Note: the PDK is modified. The flow below ran on IHP SG13G2 with a modified .lib file, in which the cells' delays, pin capacitances and power were randomly rescaled. The results are therefore not those of the original IHP SG13G2. The other PDK files (.lef, .gds, wire RC) are unchanged.

===== src/rtl/n64_pkg.sv =====
// ---------------------------------------------------------------------------
// n64_pkg
// Shared definitions for the N64 console-side poll transmitter:
//   - n64_state_t : transmitter FSM states (GUARD only reachable when the
//                   N64_TX_GUARD_EN build macro is defined)
//   - CMD_*       : well-known controller command bytes
//   - QUARTERS_PER_BIT / STOP_QUARTERS : 1 us quarter-cells per data/stop bit
//   - cell_drive(): pad drive level for a given quarter of a data bit
// ---------------------------------------------------------------------------
package n64_pkg;

    typedef enum logic [2:0] {
        IDLE   = 3'd0,
        BIT    = 3'd1,
        STOP   = 3'd2,
        FINISH = 3'd3,
        GUARD  = 3'd4
    } n64_state_t;

    localparam logic [7:0] CMD_INFO  = 8'h00;
    localparam logic [7:0] CMD_POLL  = 8'h01;
    localparam logic [7:0] CMD_RESET = 8'hFF;

    localparam int QUARTERS_PER_BIT = 4;
    localparam int STOP_QUARTERS    = 3;

    // Open-drain drive for one quarter of a data cell (1 = pull low).
    // Quarter 0 always low, quarter 3 always released, the middle two
    // carry the data: low for a 0, released for a 1.
    function automatic logic cell_drive(input logic [1:0] quarter,
                                        input logic       bit_val);
        logic drive;
        case (quarter)
            2'd0:       drive = 1'b1;
            2'd1, 2'd2: drive = ~bit_val;
            default:    drive = 1'b0;
        endcase
        return drive;
    endfunction

endpackage


===== src/rtl/n64_us_tick.sv =====
// ---------------------------------------------------------------------------
// n64_us_tick
// Free-running 0..US_TICKS-1 counter producing one quarter-cell timebase.
// Ports:
//   clock : clock, rising edge
//   reset : synchronous active-high reset (counter to 0)
//   clear : synchronous restart of the count (phase-aligns to a new frame)
//   tick  : high for one cycle while the count sits at US_TICKS-1
// ---------------------------------------------------------------------------
module n64_us_tick #(
    parameter int US_TICKS = 12
) (
    input  logic clock,
    input  logic reset,
    input  logic clear,
    output logic tick
);

    localparam int TW = (US_TICKS > 1) ? $clog2(US_TICKS) : 1;

    logic [TW-1:0] r_count;
    logic          w_last;

    assign w_last = (r_count == TW'(US_TICKS - 1));
    assign tick   = w_last;

    // Quarter-cell counter: restart on reset/clear, wrap after US_TICKS cycles.
    always_ff @(posedge clock) begin
        if (reset || clear) begin
            r_count <= {TW{1'b0}};
        end else if (w_last) begin
            r_count <= {TW{1'b0}};
        end else begin
            r_count <= r_count + TW'(1);
        end
    end

endmodule


===== src/rtl/n64_poll_transmitter.sv =====
// ---------------------------------------------------------------------------
// n64_poll_transmitter
// Console-side serialiser for the N64 one-wire controller bus. Sends an
// 8-bit command MSB first plus a console stop bit using 4-quarter bit cells,
// then pulses done/rx_enable to arm the serial-to-parallel receiver.
//
// Parameters:
//   US_TICKS : clock cycles per 1 us quarter-cell (>= 2)
//   RESP_US  : response guard length in us (only with N64_TX_GUARD_EN)
// Build option:
//   N64_TX_GUARD_EN : after FINISH hold busy (line released) for
//                     RESP_US x US_TICKS cycles so the controller reply
//                     window cannot be trampled by a new request.
// Ports:
//   clock     : clock, rising edge
//   reset     : synchronous active-high reset
//   start     : frame request, only looked at in IDLE
//   cmd[7:0]  : command byte, captured when start is accepted
//   busy      : frame (or guard window) in progress
//   done      : one-cycle pulse at frame end
//   rx_enable : one-cycle pulse with done, to receiver enable_latch
//   data_oe   : 1 = pad pulls the line low, 0 = release
// ---------------------------------------------------------------------------
module n64_poll_transmitter
    import n64_pkg::*;
#(
    parameter int US_TICKS = 12,
    parameter int RESP_US  = 160
) (
    input  logic       clock,
    input  logic       reset,
    input  logic       start,
    input  logic [7:0] cmd,
    output logic       busy,
    output logic       done,
    output logic       rx_enable,
    output logic       data_oe
);

    // Parameter sanity: an unsupported setting elaborates this empty marker.
    localparam bit CFG_OK = (US_TICKS >= 2) && (RESP_US >= 1);
    if (!CFG_OK) begin : g_cfg_unsupported
    end

    n64_state_t r_state;
    logic [7:0] r_shift;
    logic [2:0] r_bit_idx;
    logic [1:0] r_quarter;
    logic       r_busy;
    logic       r_done;
    logic       r_rx_enable;
    logic       r_data_oe;
`ifdef N64_TX_GUARD_EN
    logic [15:0] r_guard_cnt;
`endif

    logic w_accept;
    logic w_tick_clear;
    logic w_tick;

    assign w_accept = (r_state == IDLE) && start;
    // Re-phase the timebase at frame start and when leaving FINISH so the
    // guard window is an exact whole number of quarter-cells.
    assign w_tick_clear = w_accept || (r_state == FINISH);

    n64_us_tick #(
        .US_TICKS (US_TICKS)
    ) u_us_tick (
        .clock (clock),
        .reset (reset),
        .clear (w_tick_clear),
        .tick  (w_tick)
    );

    // Transmitter FSM; all outputs are registered next-cycle values so the
    // pad only moves on quarter boundaries.
    always_ff @(posedge clock) begin
        if (reset) begin
            r_state     <= IDLE;
            r_shift     <= 8'h00;
            r_bit_idx   <= 3'd0;
            r_quarter   <= 2'd0;
            r_busy      <= 1'b0;
            r_done      <= 1'b0;
            r_rx_enable <= 1'b0;
            r_data_oe   <= 1'b0;
`ifdef N64_TX_GUARD_EN
            r_guard_cnt <= 16'd0;
`endif
        end else begin
            r_done      <= 1'b0;
            r_rx_enable <= 1'b0;
            case (r_state)
                IDLE: begin
                    if (start) begin
                        r_state   <= BIT;
                        r_shift   <= cmd;
                        r_bit_idx <= 3'd7;
                        r_quarter <= 2'd0;
                        r_busy    <= 1'b1;
                        r_data_oe <= 1'b1;
                    end else begin
                        r_busy    <= 1'b0;
                        r_data_oe <= 1'b0;
                    end
                end
                BIT: begin
                    if (w_tick) begin
                        if (r_quarter == 2'(QUARTERS_PER_BIT - 1)) begin
                            // Next cell (data or stop) always opens low.
                            r_quarter <= 2'd0;
                            r_data_oe <= 1'b1;
                            if (r_bit_idx == 3'd0) begin
                                r_state <= STOP;
                            end else begin
                                r_bit_idx <= r_bit_idx - 3'd1;
                            end
                        end else begin
                            r_quarter <= r_quarter + 2'd1;
                            r_data_oe <= cell_drive(r_quarter + 2'd1,
                                                    r_shift[r_bit_idx]);
                        end
                    end
                end
                STOP: begin
                    if (w_tick) begin
                        if (r_quarter == 2'(STOP_QUARTERS - 1)) begin
                            r_state     <= FINISH;
                            r_quarter   <= 2'd0;
                            r_busy      <= 1'b0;
                            r_data_oe   <= 1'b0;
                            r_done      <= 1'b1;
                            r_rx_enable <= 1'b1;
                        end else begin
                            r_quarter <= r_quarter + 2'd1;
                            r_data_oe <= 1'b0;
                        end
                    end
                end
                FINISH: begin
`ifdef N64_TX_GUARD_EN
                    r_state     <= GUARD;
                    r_busy      <= 1'b1;
                    r_guard_cnt <= 16'd0;
`else
                    r_state     <= IDLE;
                    r_busy      <= 1'b0;
`endif
                    r_data_oe   <= 1'b0;
                end
`ifdef N64_TX_GUARD_EN
                GUARD: begin
                    r_data_oe <= 1'b0;
                    if (w_tick) begin
                        if (r_guard_cnt == 16'(RESP_US - 1)) begin
                            r_state <= IDLE;
                            r_busy  <= 1'b0;
                        end else begin
                            r_guard_cnt <= r_guard_cnt + 16'd1;
                        end
                    end
                end
`endif
                default: begin
                    r_state   <= IDLE;
                    r_busy    <= 1'b0;
                    r_data_oe <= 1'b0;
                end
            endcase
        end
    end

    assign busy      = r_busy;
    assign done      = r_done;
    assign rx_enable = r_rx_enable;
    assign data_oe   = r_data_oe;

endmodule


===== config.mk =====
export PLATFORM = ihp-sg13g2
export DESIGN_NAME = n64_poll_transmitter
export DESIGN_NICKNAME = d
export VERILOG_FILES = /design/src/rtl/n64_pkg.sv /design/src/rtl/n64_us_tick.sv /design/src/rtl/n64_poll_transmitter.sv
export SDC_FILE = /design/constraint.sdc
export NUM_CORES = 1
export LEC_CHECK = 0
export ABC_AREA = 1
export BUFFER_PORTS_ARGS = -buffer_cell sg13g2_buf_2
export CORE_UTILIZATION = 30
export CTS_BUF_LIST = sg13g2_buf_2
export CTS_CLUSTER_DIAMETER = 120
export DETAILED_ROUTE_END_ITERATION = 16
export GPL_TIMING_DRIVEN = 0
export LIB_FILES = /design/modified/sg13g2_stdcell_typ_1p20V_25C.lib
export PLACE_DENSITY = 0.44
export SETUP_SLACK_MARGIN = 0.02
export SLEW_MARGIN = 20
export SYNTH_ARGS = -nofsm -noshare
export SYNTH_HDL_FRONTEND = slang
export SYNTH_HIERARCHICAL = 1
export SYNTH_SLANG_ARGS = --single-unit

===== constraint.sdc =====
create_clock -name clock -period 1.25 [get_ports clock]
set_input_delay 0.3125 -clock clock [delete_from_list [all_inputs] [get_ports clock]]
set_output_delay 0.3125 -clock clock [all_outputs]
set_load 0.005 [all_outputs]

===== ihp-sg13g2_excerpts/config.mk =====
# Some lines of ihp-sg13g2/config.mk
# The design's config.mk overrides what is set with ?=.
export DONT_USE_CELLS += \
sg13g2_lgcp_1 \
sg13g2_sighold \
sg13g2_slgcp_1 \
sg13g2_dfrbp_2
export IO_PLACER_V ?= Metal2
export IO_PLACER_H ?= Metal3
export CORE_MARGIN ?= 17.5
export PLACE_DENSITY ?= 0.65
export MIN_ROUTING_LAYER    ?= Metal2
export MAX_ROUTING_LAYER    ?= Metal5

===== ihp-sg13g2_excerpts/tech.lef =====
# Some lines of ihp-sg13g2/lef/sg13g2_tech.lef
LAYER Metal2
  TYPE ROUTING ;
  DIRECTION VERTICAL ;
  PITCH 0.48 ;
  WIDTH 0.20 ;
END Metal2
LAYER Metal3
  TYPE ROUTING ;
  DIRECTION HORIZONTAL ;
  PITCH 0.42 ;
  WIDTH 0.20 ;
END Metal3
LAYER Metal4
  TYPE ROUTING ;
  DIRECTION VERTICAL ;
  PITCH 0.48 ;
  WIDTH 0.20 ;
END Metal4
LAYER Metal5
  TYPE ROUTING ;
  DIRECTION HORIZONTAL ;
  PITCH 0.42 ;
  WIDTH 0.20 ;
END Metal5
# Some lines of ihp-sg13g2/lef/sg13g2_stdcell.lef
SITE CoreSite
  CLASS CORE ;
  SIZE 0.48 BY 3.78 ;
END CoreSite

===== ihp-sg13g2_excerpts/setRC.tcl =====
# Some lines of ihp-sg13g2/setRC.tcl
# kohm/um and pF/um, for estimates until the routed wires are extracted.
set_layer_rc -layer Metal2 -resistance 2.53519E-03 -capacitance 1.69121E-04
set_layer_rc -layer Metal3 -resistance 1.54329E-03 -capacitance 1.82832E-04
set_layer_rc -layer Metal4 -resistance 6.31424E-04 -capacitance 1.66454E-04
set_layer_rc -layer Metal5 -resistance 6.84051E-04 -capacitance 8.57431E-05
set_wire_rc -signal -resistance 2.07259E-03 -capacitance 1.73072E-04
set_wire_rc -clock -resistance 2.48603E-03 -capacitance 1.44812E-04

===== ihp-sg13g2_excerpts/modified/cells.lib =====
/* modified .lib: these are not the original PDK's values */
/* An excerpt, not the whole library; the values are the modified ones that the flow read. Cells:
   for some kinds of gate, the type with the most instances after synthesis (run 1). Some cells of
   the worst setup path after synthesis (run 1) are included. Delay tables are given for some arcs
   of that path, cut to the rows and columns near its slews and loads. Further tables are examples,
   with their first few index points only. Other cells, attributes and tables are omitted. */
/* /design/modified/sg13g2_stdcell_typ_1p20V_25C.lib (modified) */
library (sg13g2_stdcell_typ_1p20V_25C) {
  delay_model : table_lookup;
  capacitive_load_unit (1,pf);
  leakage_power_unit : "1pW";
  time_unit : "1ns";
  voltage_unit : "1V";
  nom_voltage : 1.2;
  power_lut_template (POWER_7x7ds1) {
    variable_1 : input_transition_time;
    variable_2 : total_output_net_capacitance;
  }
  lu_table_template (TIMING_DELAY_7x7ds1) {
    variable_1 : input_net_transition;
    variable_2 : total_output_net_capacitance;
  }
  power_lut_template (passive_POWER_7x1ds1) {
    variable_1 : input_transition_time;
  }
  cell (sg13g2_a21oi_1) {
    area : 9.072;
    cell_leakage_power : 83.5682;
    pin (Y) {
      direction : "output";
      function : "!((A1*A2)+B1)";
      timing () {
        related_pin : "A1";
        timing_sense : negative_unate;
        timing_type : combinational;
        cell_fall (TIMING_DELAY_7x7ds1) {
          index_1 ("0.0186, 0.0966");
          index_2 ("0.001, 0.0234");
          values ( \
            "0.0450154, 0.153076", \
            "0.0782412, 0.200967" \
          );
        }
      }
    }
    pin (A1) {
      direction : "input";
      capacitance : 0.00244128;
    }
    pin (A2) {
      direction : "input";
      capacitance : 0.00247009;
    }
    pin (B1) {
      direction : "input";
      capacitance : 0.00233141;
    }
  }
  cell (sg13g2_buf_16) {
    area : 45.36;
    cell_leakage_power : 1011.33;
    pin (X) {
      direction : "output";
      function : "A";
      timing () {
        related_pin : "A";
        timing_sense : positive_unate;
        timing_type : combinational;
        cell_rise (TIMING_DELAY_7x7ds1) {
          index_1 ("0.0186, 0.0966");
          index_2 ("0.001, 0.3744");
          values ( \
            "0.0565293, 0.131241", \
            "0.0945461, 0.170464" \
          );
        }
      }
    }
    pin (A) {
      direction : "input";
      capacitance : 0.0156859;
    }
  }
  cell (sg13g2_dfrbpq_1) {
    area : 48.9888;
    cell_leakage_power : 311.415;
    pin (Q) {
      direction : "output";
      function : "IQ";
      timing () {
        related_pin : "CLK";
        timing_sense : non_unate;
        timing_type : rising_edge;
        cell_rise (TIMING_DELAY_7x7ds1) {
          index_1 ("0.0186, 0.0966");
          index_2 ("0.001, 0.0234");
          values ( \
            "0.182885, 0.259221", \
            "0.226843, 0.303851" \
          );
        }
      }
    }
    pin (CLK) {
      direction : "input";
      capacitance : 0.0026312;
      internal_power () {
        rise_power (passive_POWER_7x1ds1) {
          index_1 ("0.0186, 0.0966");
          values ( \
            "0.0142504, 0.013752" \
          );
        }
      }
    }
    pin (D) {
      direction : "input";
      capacitance : 0.00134864;
    }
    pin (RESET_B) {
      direction : "input";
      capacitance : 0.00483233;
    }
    ff (IQ,IQN) {
      clear : "RESET_B'";
      clocked_on : "CLK";
      next_state : "D";
    }
  }
  cell (sg13g2_inv_1) {
    area : 5.4432;
    cell_leakage_power : 44.7323;
    pin (Y) {
      direction : "output";
      function : "!(A)";
      timing () {
        related_pin : "A";
        timing_sense : negative_unate;
        timing_type : combinational;
        cell_rise (TIMING_DELAY_7x7ds1) {
          index_1 ("0.0186, 0.0966");
          index_2 ("0.001, 0.0234, 0.039");
          values ( \
            "0.0234438, 0.0967825, 0.146076", \
            "0.0454101, 0.145212, 0.19647" \
          );
        }
      }
      internal_power () {
        related_pin : "A";
        rise_power (POWER_7x7ds1) {
          index_1 ("0.0186, 0.0966, 0.174");
          index_2 ("0.001, 0.0234, 0.039");
          values ( \
            "0.00160947, 0.00206968, 0.00206335", \
            "0.001609, 0.0018135, 0.00189476", \
            "0.00180348, 0.00175446, 0.00180355" \
          );
        }
      }
    }
    pin (A) {
      direction : "input";
      capacitance : 0.00240866;
    }
  }
  cell (sg13g2_nand2_1) {
    area : 7.2576;
    cell_leakage_power : 37.373;
    pin (Y) {
      direction : "output";
      function : "!(A*B)";
      internal_power () {
        related_pin : "B";
        rise_power (POWER_7x7ds1) {
          index_1 ("0.0186, 0.0966");
          index_2 ("0.001, 0.0234");
          values ( \
            "0.00209078, 0.00224892", \
            "0.00192727, 0.00210301" \
          );
        }
      }
    }
    pin (A) {
      direction : "input";
      capacitance : 0.00259734;
    }
    pin (B) {
      direction : "input";
      capacitance : 0.00268031;
    }
  }
  cell (sg13g2_nand2b_1) {
    area : 9.072;
    pin (Y) {
      direction : "output";
      function : "!(!A_N*B)";
      timing () {
        related_pin : "B";
        timing_sense : negative_unate;
        timing_type : combinational;
        cell_fall (TIMING_DELAY_7x7ds1) {
          index_1 ("0.0186, 0.0966");
          index_2 ("0.001, 0.0234, 0.039");
          values ( \
            "0.028013, 0.0980544, 0.145382", \
            "0.0452651, 0.124295, 0.172307" \
          );
        }
      }
    }
    pin (A_N) {
      direction : "input";
      capacitance : 0.00201796;
    }
    pin (B) {
      direction : "input";
      capacitance : 0.00272283;
    }
  }
  cell (sg13g2_nand3_1) {
    area : 9.072;
    pin (Y) {
      direction : "output";
      function : "!(A*B*C)";
      timing () {
        related_pin : "C";
        timing_sense : negative_unate;
        timing_type : combinational;
        cell_fall (TIMING_DELAY_7x7ds1) {
          index_1 ("0.0186, 0.0966");
          index_2 ("0.001, 0.0234");
          values ( \
            "0.0422918, 0.14246", \
            "0.0613407, 0.165585" \
          );
        }
      }
    }
    pin (A) {
      direction : "input";
      capacitance : 0.00259179;
    }
    pin (B) {
      direction : "input";
      capacitance : 0.00270854;
    }
    pin (C) {
      direction : "input";
      capacitance : 0.00268125;
    }
  }
  cell (sg13g2_nand4_1) {
    area : 10.8864;
    pin (Y) {
      direction : "output";
      function : "!(A*B*C*D)";
      timing () {
        related_pin : "B";
        timing_sense : negative_unate;
        timing_type : combinational;
        cell_fall (TIMING_DELAY_7x7ds1) {
          index_1 ("0.0186, 0.0966, 0.174");
          index_2 ("0.001, 0.0234");
          values ( \
            "0.0527052, 0.184407", \
            "0.0718573, 0.208106", \
            "0.0854966, 0.23058" \
          );
        }
      }
    }
    pin (A) {
      direction : "input";
      capacitance : 0.00258393;
    }
    pin (B) {
      direction : "input";
      capacitance : 0.00270931;
    }
    pin (C) {
      direction : "input";
      capacitance : 0.00272616;
    }
    pin (D) {
      direction : "input";
      capacitance : 0.00269941;
    }
  }
  cell (sg13g2_nor2_1) {
    area : 7.2576;
    cell_leakage_power : 53.071;
    pin (Y) {
      direction : "output";
      function : "!(A+B)";
      timing () {
        related_pin : "B";
        timing_sense : negative_unate;
        timing_type : combinational;
        cell_rise (TIMING_DELAY_7x7ds1) {
          index_1 ("0.0186, 0.0966");
          index_2 ("0.001, 0.0234, 0.039");
          values ( \
            "0.0326082, 0.154453, 0.237339", \
            "0.0536528, 0.186933, 0.269911" \
          );
        }
      }
    }
    pin (A) {
      direction : "input";
      capacitance : 0.0022501;
    }
    pin (B) {
      direction : "input";
      capacitance : 0.0021601;
    }
  }
  cell (sg13g2_o21ai_1) {
    area : 9.072;
    cell_leakage_power : 81.0496;
    pin (Y) {
      direction : "output";
      function : "!((A1+A2)*B1)";
      timing () {
        related_pin : "A1";
        timing_sense : negative_unate;
        timing_type : combinational;
        cell_rise (TIMING_DELAY_7x7ds1) {
          index_1 ("0.0186, 0.0966, 0.174");
          index_2 ("0.001, 0.0234, 0.039");
          values ( \
            "0.0929097, 0.310842, 0.460068", \
            "0.132534, 0.355884, 0.505504", \
            "0.158299, 0.394433, 0.544601" \
          );
        }
      }
    }
    pin (A1) {
      direction : "input";
      capacitance : 0.0030344;
    }
    pin (A2) {
      direction : "input";
      capacitance : 0.00300654;
    }
    pin (B1) {
      direction : "input";
      capacitance : 0.00288867;
    }
  }
  cell (sg13g2_tiehi) {
    area : 7.2576;
    cell_leakage_power : 24.9684;
    pin (L_HI) {
      direction : "output";
      function : "1";
    }
  }
}

Results with the modified .lib:
Yosys cells after proc, flatten, opt, wreduce, memory -nomap -nowiden. Index checks and enable logic that the tools add are counted.

Word-level logic and storage cells: 78. Bits in registers: 23.

$lt $le $gt $ge: 1. Add/sub/neg operators: 3. Mux-type cells: 30. Reductions and logical operators: 17. Equal/unequal tests: 15. Bitwise gates (word level): 4.

Operators by type and width (count): two-way mux 3 bit (10); two-way mux 2 bit (5); inequality test 2 bit (second input constant) (5); case mux 3 bit (3 select lines) (1); two-way mux 1 bit (8); equality test 2 bit (second input constant) (3); equality test 3 x 2 -> 1 bit (second input constant) (2); logical NOT 3 bit (2); case mux 1 bit (3 select lines) (2); case mux 2 bit (3 select lines) (1); case mux 3 bit (2 select lines) (1); AND reduction 6 bit (1); AND reduction 5 bit (1); adder 4 x 1 -> 4 bit (second input constant) (1); equality test 4 bit (second input constant) (1); < comparator 3 x 4 -> 1 bit (second input constant) (1); inequality test 2 x 1 -> 1 bit (second input constant) (2); NOT 1 bit (4); AND reduction 2 bit (2); AND reduction 4 bit (1); OR reduction 2 bit (2); binary-select mux 1 bit (select 3 bit) (1); equality test 3 x 1 -> 1 bit (second input constant) (1); AND reduction 3 bit (1); other kinds (10) (11).

Logic depth before layout (Yosys ltp). Gate-level depths: netlist (run 1).

Depth after elaboration: 7. Gate-level depth with buffers: 10. Gate-level depth less buffers: 10.

Hierarchy. The synthesis (run 1) kept the hierarchy.

Modules (own cells, without submodules): n64_poll_transmitter (area an instance 1919.6 um2, cells each 143, times used 1); n64_us_tick (area an instance 401.0 um2, cells each 30, times used 1).

Worst setup path after synthesis (run 1). Ideal clock, no wire load.

Kind: register to register. Start: reg u_us_tick.r_count[0]. End: reg r_bit_idx[1]. Buffers on the path: 0. Period minus slack after synthesis: 889 ps. Arrival: 755 ps. Cell stages (with the launch flop): 10. Slack: 361 ps. Data required time: 1116 ps. Cell sequence: dfrbpq_1 > nand4_1 > inv_1 > nand3_1 > nor2_1 > a21oi_1 > nand2b_1 > nand2_1 > nand2b_1 > inv_1.

Cells in the longest elaborated chain, start to end: 3.

RTL lines: start: declaration (RTL line n64_us_tick.sv:21) `logic [TW-1:0] r_count;`; start signal: assignment (RTL line n64_us_tick.sv:30) `r_count <= {TW{1'b0}};`; start signal: assignment (RTL line n64_us_tick.sv:32) `r_count <= {TW{1'b0}};`; start signal: assignment (RTL line n64_us_tick.sv:34) `r_count <= r_count + TW'(1);`; equality test 4 bit (RTL line n64_us_tick.sv:24) `assign w_last = (r_count == TW'(US_TICKS - 1));`; named net w_tick (RTL line n64_poll_transmitter.sv:59) `logic w_tick;`; inequality test 2 x 1 -> 1 bit (no line); AND reduction 5 bit (no line); end signal: assignment (RTL line n64_poll_transmitter.sv:116) `r_bit_idx <= r_bit_idx - 3'd1;`; end: declaration (RTL line n64_poll_transmitter.sv:47) `logic [2:0] r_bit_idx;`.

The timed path passes the listed nets, and every way through them passes these cells. A chain may end at the register's enable or synchronous reset.

Worst setup path after layout (run 1).
Start: reg r_state[0]. End: reg r_shift[6].

Cells in the longest elaborated chain, start to end: 2.

RTL lines: start: declaration (RTL line n64_poll_transmitter.sv:45) `n64_state_t r_state;`; start signal: assignment (RTL line n64_poll_transmitter.sv:79) `r_state <= IDLE;`; start signal: assignment (RTL line n64_poll_transmitter.sv:96) `r_state <= BIT;`; start signal: assignment (RTL line n64_poll_transmitter.sv:114) `r_state <= STOP;`; logical NOT 3 bit (RTL line n64_poll_transmitter.sv:93) `case (r_state)`; AND reduction 2 bit (no line); end signal: assignment (RTL line n64_poll_transmitter.sv:97) `r_shift <= cmd;`; end: declaration (RTL line n64_poll_transmitter.sv:46) `logic [7:0] r_shift;`.

Every way passes these cells.

Use of the excerpt's cells after synthesis (run 1).
Cells by type: nand2_1 (count 36, area of all instances 261.3 um2); inv_1 (count 31, area of all instances 168.7 um2); dfrbpq_1 (count 22, area of all instances 1077.8 um2); nand2b_1 (count 13, area of all instances 117.9 um2); nor2_1 (count 11, area of all instances 79.8 um2); a21oi_1 (count 10, area of all instances 90.7 um2); nand3_1 (count 10, area of all instances 90.7 um2); o21ai_1 (count 10, area of all instances 90.7 um2); tiehi (count 2, area of all instances 14.5 um2); buf_16 (count 1, area of all instances 45.4 um2); nand4_1 (count 1, area of all instances 10.9 um2); other types (11) (count 26, area of all instances 272.2 um2); total (count 173, area of all instances 2320.6 um2).

Slew, load and delay along the worst setup path after synthesis (run 1). Ideal clock, no wire load.

Kind: register to register. Clock arrival at the launching flip-flop: 0.0000 ns.

Arcs: dfrbpq_1 (arc CLK to Q, edges rise to rise, slew at the input 0.0000 ns, fanout 4, load capacitance 0.0126 pF, arc delay 0.2118 ns, arrival at the output 0.2118 ns); nand4_1 (arc B to Y, edges rise to fall, slew at the input 0.0721 ns, fanout 2, load capacitance 0.0049 pF, arc delay 0.0895 ns, arrival at the output 0.3013 ns); inv_1 (arc A to Y, edges fall to rise, slew at the input 0.0714 ns, fanout 4, load capacitance 0.0099 pF, arc delay 0.0747 ns, arrival at the output 0.3760 ns); nand3_1 (arc C to Y, edges rise to fall, slew at the input 0.0652 ns, fanout 3, load capacitance 0.0065 pF, arc delay 0.0787 ns, arrival at the output 0.4547 ns); nor2_1 (arc B to Y, edges fall to rise, slew at the input 0.0608 ns, fanout 2, load capacitance 0.0046 pF, arc delay 0.0648 ns, arrival at the output 0.5194 ns); a21oi_1 (arc A1 to Y, edges rise to fall, slew at the input 0.0592 ns, fanout 2, load capacitance 0.0046 pF, arc delay 0.0806 ns, arrival at the output 0.6001 ns); nand2b_1 (arc A_N to Y, edges fall to fall, slew at the input 0.0610 ns, fanout 2, load capacitance 0.0051 pF, arc delay 0.0724 ns, arrival at the output 0.6725 ns); nand2_1 (arc A to Y, edges fall to rise, slew at the input 0.0339 ns, fanout 1, load capacitance 0.0028 pF, arc delay 0.0240 ns, arrival at the output 0.6965 ns); nand2b_1 (arc B to Y, edges rise to fall, slew at the input 0.0231 ns, fanout 1, load capacitance 0.0024 pF, arc delay 0.0333 ns, arrival at the output 0.7298 ns); inv_1 (arc A to Y, edges fall to rise, slew at the input 0.0223 ns, fanout 1, load capacitance 0.0013 pF, arc delay 0.0256 ns, arrival at the output 0.7554 ns).

Arrival: 0.7554 ns. Data required time: 1.1159 ns. Slack: 0.3605 ns.

Results with the modified .lib:
==> results of run 1 <==
==> sequential cells by signal (all words and copies together) (netlist names) <==
| register | cells |
|---|---|
| busy | 1 |
| data_oe | 1 |
| r_bit_idx | 3 |
| r_quarter | 2 |
| r_shift | 8 |
| r_state | 2 |
| rx_enable | 1 |
| u_us_tick/r_count | 4 |
==> cells in the mapped netlist <==
library cell,count
nand2_1,36
buf_1,1
nor2_1,11
nor3_1,4
dfrbpq_1,22
nor3_2,1
nand2b_1,13
buf_4,1
nand4_1,1
nor2_2,2
inv_1,31
nor2b_1,4
nand3_1,10
inv_4,1
o21ai_1,10
inv_2,5
buf_8,1
a21oi_1,10
nand2_2,4
buf_16,1
tiehi,2
a21o_1,2
==> area by class of cell <==
class / instances / area [µm²]
plain buffers: 4 / 90.7
fillers: 497 / 4560
flip-flops and latches: 22 / 1080
clock inverters: 2 / 10.9
tie cells: 22 / 160
inverters: 37 / 216
clock buffers: 5 / 45.4
multi-input cells: 108 / 922
repair buffers: 20 / 180
==> per-stage QoR <==
step	power, mW	util (%)	area, µm²
after floorplan	1.66	-	2470
after global placement	1.74	35.7	2590
after detailed placement	1.75	36.0	2610
after CTS	2.06	36.9	2680
after global routing	2.14	37.2	2700
final	2.05	37.2	2700
==> power by group through the flow <==
| stage | clock (mW) | sequential [mW] | combinational [mW] |
|---|---|---|---|
| after floorplan | 0 | 1.40 | 0.264 |
| after global placement | 0 | 1.41 | 0.334 |
| after detailed placement | 0 | 1.41 | 0.345 |
| after CTS | 0.321 | 1.38 | 0.353 |
| after global routing | 0.345 | 1.39 | 0.410 |
| final | 0.305 | 1.38 | 0.361 |
==> cell families after synthesis <==
kind of cell	after synthesis	share of synthesized area, %
AO/OA/AOI/OAI	22	8.91
other	2	0.625
buffers and inverters	41	13.2
AND/OR/NAND/NOR	86	30.8
flip-flops	22	46.4
==> worst paths after layout <==
kind / start / to / slack [ns] / cells after the start
worst max-delay path: r_state[0] / r_shift[6] / 0.11 / 7
worst min-delay path: reset / rx_enable / 0.24 / 2
worst max register to register: r_state[0] / r_shift[6] / 0.11 / 7
worst min register to register: r_state[1] / rx_enable / 0.37 / 2
==> metal layers <==
metal   vias to the layer above  share of wire [%]  global-route usage (%)
Metal3                       17                 42                    5.78
Metal2                      450                 55                    9.61
Metal1                      611                  -                       -
Metal5                        -                  0                       0
Metal4                        0                2.3                       0
==> critical path, stage by stage (launching register included) <==
cell      delay [ns]
dfrbpq_2        0.25
nor3_2          0.13
buf_8           0.11
buf_4           0.12
buf_16          0.08
buf_2           0.11
o21ai_1         0.11
a21oi_1         0.09
==> repair_timing <==
| item | in CTS | in global routing |
|---|---|---|
| pin swaps | 1 | 1 |
| resized for setup | 2 | 2 |
| setup buffers | 1 | 2 |
| endpoints found under the setup margin | 6 | 2 |
==> metrics.md, run 1 <==
| Metric | Value |
|---|---|
| Pre-CTS setup slack | `-0.264 ns` |
| Crit end category | `flip-flop` |
| CTS buffer count | `5` |
| P_sw | `between 0.3 and 0.4 mW` |
| Metal3 WL | `1620 µm` |
| Synth area leaders | `dfrbpq_1, nand2_1, inv_1, nand2b_1, a21oi_1` |
| H-Tree Depth | `2` |
| Fin. max-slew vios | `0` |
| Clock Path Buffers | `2` |
| First-pass GRT wire length | `6310 µm` |
| Die height | `~120 µm` |
| Max Clk Rate | `approximately 0.9 GHz` |
| Syn. warnings | `4` |
| PnR worst setup slack | `between 0.1 and 0.15 ns` |
| Fin Clk Skew | `around 0.009 ns` |
| DR vias | `1078` |
| # diodes | `0` |
| Pin count of the biggest net entering global routing | `9` |
| Skew-Pair Late Insertion Delay | `0.21 ns` |
| GRT Overall Usage | `3.73%` |
| Critical Path Source Type | `flip-flop` |
| Worst Setup Path Type | `reg2reg` |
| Antenna violations before repair | `0` |
| Worst vdd ir | `6.71 mV` |
| Tapcells | `0` |
| Int Pwr | `roughly 1.7 mW` |
| RSZ-0062 raised after global routing | `no` |
| Rel. slew slack | `roughly 93%` |
| Die Area | `0.0151 mm²` |
| Core Box Area | `0.00726 mm²` |
| Drt pass-1 iters | `4` |
| Max-Cap Viols | `0` |
| Cell taking the most area after synthesis | `dfrbpq_1` |
| Netlist cell types | `22` |
| Mapped Area | `0.00232 mm²` |
| TritonCTS clock tree | `done` |
| Fin nets | `~230` |
| Switching Fraction | `16.7%` |
| Seq pwr share | `67.5%` |
| CTS Hold Bufs | `0` |
| Die Span X | `123 µm` |
| Gr ovfl total | `0` |
| Pleak | `131 nW` |
| Post-DR wirelength/cell | `17.4 µm` |
| Via density | `between 4 and 5` |
| Starting DRC count in detailed routing | `48` |
| Hold WS | `around 0.24 ns` |
| Routed wl Metal4 | `86 µm` |
| IO buf count | `14` |
| Minimum clock period | `1.14 ns` |
| Metal2 WL | `around 2100 µm` |
| Run status | `complete, no violations` |
| Routed Antenna Nets | `0` |
| Final setup violation count | `0` |
| Fin Setup TNS | `0 ns` |
| Synth top area share | `46.4%` |
| Final hold violation count | `0` |
| Dpl cells | `210` |
| Tightest Pin Transition | `approximately 0.18 ns` |
| Register bit total from synthesis | `22` |
| Commonest non-fill, non-tap cell in the layout | `nand2_1` |
| CP Data Arrival Time | `1.19 ns` |
| Post-DP HPWL | `2990 µm` |
| Clock power frac | `14.9%` |
| Post-Syn Area per Cell | `between 10 and 15 µm²` |
| IO Pins | `15` |
| Crit path required time | `1.31 ns` |
| Routed WL | `3820 µm` |
| Most frequent cells in the layout | `nand2_1, inv_1, tiehi, dfrbpq_1, buf_2` |
| Pwr dens | `758 mW/mm²` |
| Via count of the first global-routing pass | `around 1100` |
| Post-Layout Cell Count | `220` |
| Fraction of layout cells with a size suffix above 1 | `17.3%` |
| Sequential cell area fraction in the yosys report | `46.4%` |
| Root Buffer | `buf_2` |
| Cells after Synth | `173` |
| # rows | `22` |
| Logic pwr share | `17.6%` |
| Area delta synth->final | `16.5%` |
| CTS Sinks | `22` |
| Final Wtd Congestion | `between 0.4 and 0.5` |
| Clock Pin Slew Worst Setup and Hold Paths | `0.07 ns` |
| Hold WC Path Type | `in2reg` |
| Initial Util | `31.9%` |
| Critical path peak fanout | `8` |
| Tcrit/Tclk final | `between 90% and 100%` |
| Drt drc | `0` |
| Max-fanout violation count | `0` |
No activity file was read; power rests on OpenSTA's default activity.
==> run 2: changes to the inputs <==
Settings changed: BUFFER_PORTS_ARGS -buffer_cell sg13g2_buf_2 to unset, DONT_BUFFER_PORTS set to 1, PLACE_DENSITY 0.44 to 0.41, REMOVE_ABC_BUFFERS set to 1.
Results with the modified .lib:
==> metrics.md, run 2 (synthesized netlist as in run 1, its figures left out) <==
| Metric | Value |
|---|---|
| Run status | `complete, no violations` |
| CP Data Arrival Time | `1.14 ns` |
| Worst path cell trace | `nor3_2 > buf_1 > buf_1 > a21o_1 > nand2_1 > nand2_1 > inv_1 > nor2_1` |
| Biggest register | `r_shift` |
| IO buf count | `0` |
| Via density | `4.84` |
| Critical path's largest stage delay | `0.25 ns` |
| Fin nets | `~210` |
| Hold path depth | `1` |
| Worst hold path startpoint | `reset` |
| Total power | `1.95 mW` |
| Post-CTS Setup Bufs | `0` |
| Post-Layout Cell Count | `202` |
| Pwr dens | `787 mW/mm²` |
| Pin count of the biggest net entering global routing | `9` |
| Worst vdd ir | `3.36 mV` |
| Max reg flops | `8` |
| Post-DP HPWL | `2820 µm` |
| Clock Pin Slew Worst Setup and Hold Paths | `0.07 ns` |
| Post-DR wirelength/cell | `17.4 µm` |
| First-pass GRT wire length | `5800 µm` |
| Starting DRC count in detailed routing | `46` |
| Clock Path Buffers | `2` |
| Slowest CP cell | `dfrbpq_1` |
| # rows | `22` |
| Worst R2R Setup Slack | `0.17 ns` |
| Fraction of layout cells with a size suffix above 1 | `10.4%` |
| Antenna violations before repair | `0` |
| Worst Setup Path Type | `reg2reg` |
| Crit path required time | `1.32 ns` |
| Routed Antenna Nets | `0` |
| Root Buffer | `buf_2` |
| Final Wtd Congestion | `0.471` |
| Reg-to-Reg End | `r_quarter[1]` |
| Area delta synth->final | `6.88%` |
| RSZ-0062 raised after global routing | `no` |
| CTS Sinks | `22` |
| Final setup violation count | `0` |
| Initial Util | `31.9%` |
| Rel. slew slack | `92.8%` |
| Pleak | `133 nW` |
| Most frequent cells in the layout | `nand2_1, inv_1, tiehi, dfrbpq_1, nand2b_1` |
| H-Tree Depth | `2` |
| Tightest Pin Transition | `0.180 ns` |
| Crit end category | `flip-flop` |
| Die Span X | `123 µm` |
| Fin Clk Skew | `0.00577 ns` |
| Top delay family on crit path | `buffers and inverters` |
| Commonest non-fill, non-tap cell in the layout | `nand2_1` |
| Core Box Area | `0.00726 mm²` |
| Gr ovfl total | `0` |
| FF-to-FF path depth | `8` |
| TritonCTS clock tree | `done` |
| Hold WC Path Type | `in2reg` |
| Via count of the first global-routing pass | `1006` |
| DR vias | `around 980` |
| Routed WL | `3520 µm` |
| Die Area | `roughly 0.015 mm²` |
| Fin Setup TNS | `0 ns` |
| GRT Overall Usage | `under 10%` |
| Max-fanout violation count | `0` |
| IO Pins | `15` |
| # diodes | `0` |
| CTS buffer count | `5` |
| Minimum clock period | `1.08 ns` |
| Critical Path Source Type | `flip-flop` |
| Tapcells | `0` |
| Die height | `approximately 120 µm` |
| Fin. max-slew vios | `0` |
| Drt pass-1 iters | `4` |
| Max-Cap Viols | `0` |
| Largest registers | `r_shift x8, u_us_tick/r_count x4, r_bit_idx x3` |
| Worst R2R Start | `r_state[0]` |
| Skew-Pair Late Insertion Delay | `around 0.20 ns` |
| Bufs and invs on worst path | `3` |
| Drt drc | `0` |
| Dpl cells | `about 200` |
| Tcrit/Tclk final | `86.0%` |
| Max Clk Rate | `0.930 GHz` |
| Final hold violation count | `0` |
| Critical path peak fanout | `8` |
| Hold endpoint | `rx_enable` |
[run 2: what timing repair did]
| item | in CTS | in global routing |
|---|---|---|
| hold buffers | 0 | 0 |
| gates resized for setup | 0 | 3 |
| endpoints found under the hold margin | 0 | 0 |
| endpoints found under the setup margin | 0 | 5 |
[run 2: how the worst max path moves through the flow]
stage | start | end | slack, ns | cells after the start
after floorplan | start | r_quarter[1] | 0.19 | 7
after detailed placement | start | r_shift[0] | 0.06 | 7
final | r_state[0] | r_quarter[1] | 0.17 | 8
after CTS | r_state[0] | r_shift[0] | 0.11 | 6
after global routing | r_state[0] | r_quarter[1] | 0.04 | 8
after global placement | start | r_quarter[1] | -0.03 | 7
[run 2: area by class of cell]
class	count	area (µm²)
Clock buffer	5	45.4
Clock inverter	2	10.9
Fill cell	517	4780
Inverter	37	218
Multi-Input combinational cell	108	922
Sequential cell	22	1080
Tie cell	22	160
Timing Repair Buffer	6	45.4
[run 2: power by group]
part           total, mW  internal (mW)  switching, mW
Clock              0.293          0.145          0.148
Sequential          1.39           1.35         0.0360
Combinational      0.271          0.135          0.136
Total               1.95           1.63          0.320
[run 2: stage by stage]
step | area [µm²] | worst slack (ns) | utilization, % | hold slack (ns)
after floorplan | 2380 | 0.193 | - | 0.324
after global placement | 2380 | -0.0292 | 32.7 | 0.349
after detailed placement | 2420 | 0.0627 | 33.3 | 0.341
after CTS | 2470 | 0.110 | 34.1 | 0.148
after global routing | 2480 | 0.0419 | 34.1 | 0.116
final | 2480 | 0.175 | 34.1 | 0.163
[run 2: routing by layer]
metal,routed length (µm),GRT usage [%],part of all wire [%]
Metal2,1860,8.20,53
Metal3,1640,6.13,47
Metal4,15,0,0.43
Metal5,0,0,0
[run 2: worst register-to-register path, delay by kind of cell, from the launching register on]
kind	cells	stage delay (ns)
buf+inv	3	0.32
flops	1	0.25
simple gates	4	0.22
compound gates	1	0.16
==> run 3: changes to the inputs <==
Settings changed: PLACE_DENSITY 0.41 to 0.53, RECOVER_POWER set to 50.
Results with the modified .lib:
==> metrics.md, run 3 (synthesized netlist as in run 1, its figures left out) <==
| Metric | Value |
|---|---|
| Run status | `complete, no violations` |
| Starting DRC count in detailed routing | `45` |
| Tightest Pin Transition | `roughly 0.16 ns` |
| First-pass GRT wire length | `~5300 µm` |
| Routed WL | `3290 µm` |
| Max Used Layer | `Metal4` |
| Most frequent cells in the layout | `nand2_1, inv_1, dfrbpq_1, tiehi, nand2b_1` |
| Tapcells | `0` |
| # rows | `22` |
| Metal2 WL | `approximately 1700 µm` |
| Biggest register | `r_shift` |
| Worst Setup Path Type | `reg2reg` |
| Routed Antenna Nets | `0` |
| Die Span X | `around 120 µm` |
| Metal3 WL | `1530 µm` |
| Max-fanout violation count | `0` |
| TritonCTS clock tree | `done` |
| Core Box Area | `0.00726 mm²` |
| IO buf count | `0` |
| Gr ovfl total | `0` |
| Max reg flops | `8` |
| Minimum clock period | `1.08 ns` |
| DR vias | `between 900 and 1000` |
| RSZ-0062 raised after global routing | `no` |
| Final hold violation count | `0` |
| Worst vdd ir | `5.72 mV` |
| Area delta synth->final | `5.86%` |
| Pwr dens | `788 mW/mm²` |
| Register area | `0.00108 mm²` |
| Die Area | `0.0151 mm²` |
| Via density | `4.79` |
| Drt drc | `0` |
| Hold WC Path Type | `in2reg` |
| Via count of the first global-routing pass | `994` |
| CTS Sinks | `22` |
| Root Buffer | `buf_2` |
| Max-Cap Viols | `0` |
| Critical Path Source Type | `flip-flop` |
| IO Pins | `15` |
| Clock Path Buffers | `2` |
| Pin count of the biggest net entering global routing | `9` |
| Final setup violation count | `0` |
| Multi-input gate area | `911 µm²` |
| CP Data Arrival Time | `around 1.1 ns` |
| H-Tree Depth | `2` |
| Fin nets | `212` |
| Crit end category | `flip-flop` |
| Die height | `123 µm` |
| Fin Clk Skew | `0.00366 ns` |
| # diodes | `0` |
| Rel. slew slack | `93.7%` |
| Largest registers | `r_shift x8, u_us_tick/r_count x4, r_bit_idx x3` |
| Commonest non-fill, non-tap cell in the layout | `nand2_1` |
| Post-DR wirelength/cell | `approximately 16 µm` |
| CTS Hold Bufs | `0` |
| Hold WS | `0.171 ns` |
| Filler cell count | `between 500 and 600` |
| Clock Pin Slew Worst Setup and Hold Paths | `0.07 ns` |
| Antenna violations before repair | `0` |
| Fraction of layout cells with a size suffix above 1 | `7.46%` |
| Critical path peak fanout | `8` |
| Drt pass-1 iters | `3` |
| Pleak | `roughly 130 nW` |
| Routed wl Metal4 | `18 µm` |
| Total power | `1.94 mW` |
| Crit path required time | `1.30 ns` |
| Skew-Pair Late Insertion Delay | `0.19 ns` |
| Initial Util | `31.9%` |
| Final Wtd Congestion | `0.454` |
| Tcrit/Tclk final | `86.4%` |
| GRT Overall Usage | `3.14%` |
| Post-DP HPWL | `2610 µm` |
| CTS buffer count | `5` |
| Fin. max-slew vios | `0` |
| Max Clk Rate | `0.925 GHz` |
run 3: cell types whose count changed in the layout (fill, tap and decap cells not counted), moves of 2 or more:
cell / delta
nand2_1: +2
nand2_2: -2
inv_1: +2
inv_2: -2
run 3: path summary, 6_finish.rpt:
path / depth (start not counted) / to / start / slack [ns]
worst min register to register: 2 / rx_enable / r_state[1] / 0.36
worst min-delay path: 1 / rx_enable / reset / 0.17
worst max-delay path: 5 / r_shift[1] / r_state[1] / 0.17
worst max register to register: 5 / r_shift[1] / r_state[1] / 0.17
run 3: worst max-delay path: stages, from the launching register on:
cell and delay (ns):
dfrbpq_1 0.24, nor3_2 0.14, buf_2 0.16, buf_1 0.18, o21ai_1 0.13, a21oi_1 0.09
run 3: routing by layer:
layer | vias to the layer above | global-route usage, %
Metal1 | 573 | -
Metal2 | 386 | 7.19
Metal3 | 4 | 5.53
Metal4 | 0 | 0.0307
Metal5 | - | 0
run 3: cell type report:
| cell class | instances | area share (%) |
|---|---|---|
| clock buffer | 5 | 1.85 |
| clock inverter | 2 | 0.443 |
| inverter | 37 | 8.71 |
| multi-input combinational | 108 | 37.1 |
| sequential | 22 | 43.9 |
| tie | 22 | 6.50 |
| timing repair buffer | 5 | 1.55 |
run 3: through the flow:
| step | std cells | TNS [ns] | worst slack (ns) | instance area [µm²] | util (%) |
|---|---|---|---|---|---|
| after floorplan | 189 | 0 | 0.193 | 2380 | - |
| after global placement | 189 | -0.0699 | -0.0408 | 2380 | 32.7 |
| after detailed placement | 194 | 0 | 0.0144 | 2410 | 33.2 |
| after CTS | 201 | 0 | 0.0667 | 2470 | 34.0 |
| after global routing | 201 | 0 | 0.0281 | 2460 | 33.8 |
| final | 201 | 0 | 0.169 | 2460 | 33.8 |
run 3: timing repair:
| item | in CTS | in global routing |
|---|---|---|
| setup buffers | 0 | 0 |
| resized for setup | 0 | 1 |
| endpoints found under the setup margin | 0 | 6 |
| hold endpoints to repair | 0 | 0 |
run 3: power by group:
part	total, mW	switching, mW	internal (mW)
clock network	0.292	0.147	0.145
logic	0.262	0.133	0.129
registers	1.38	0.0333	1.35
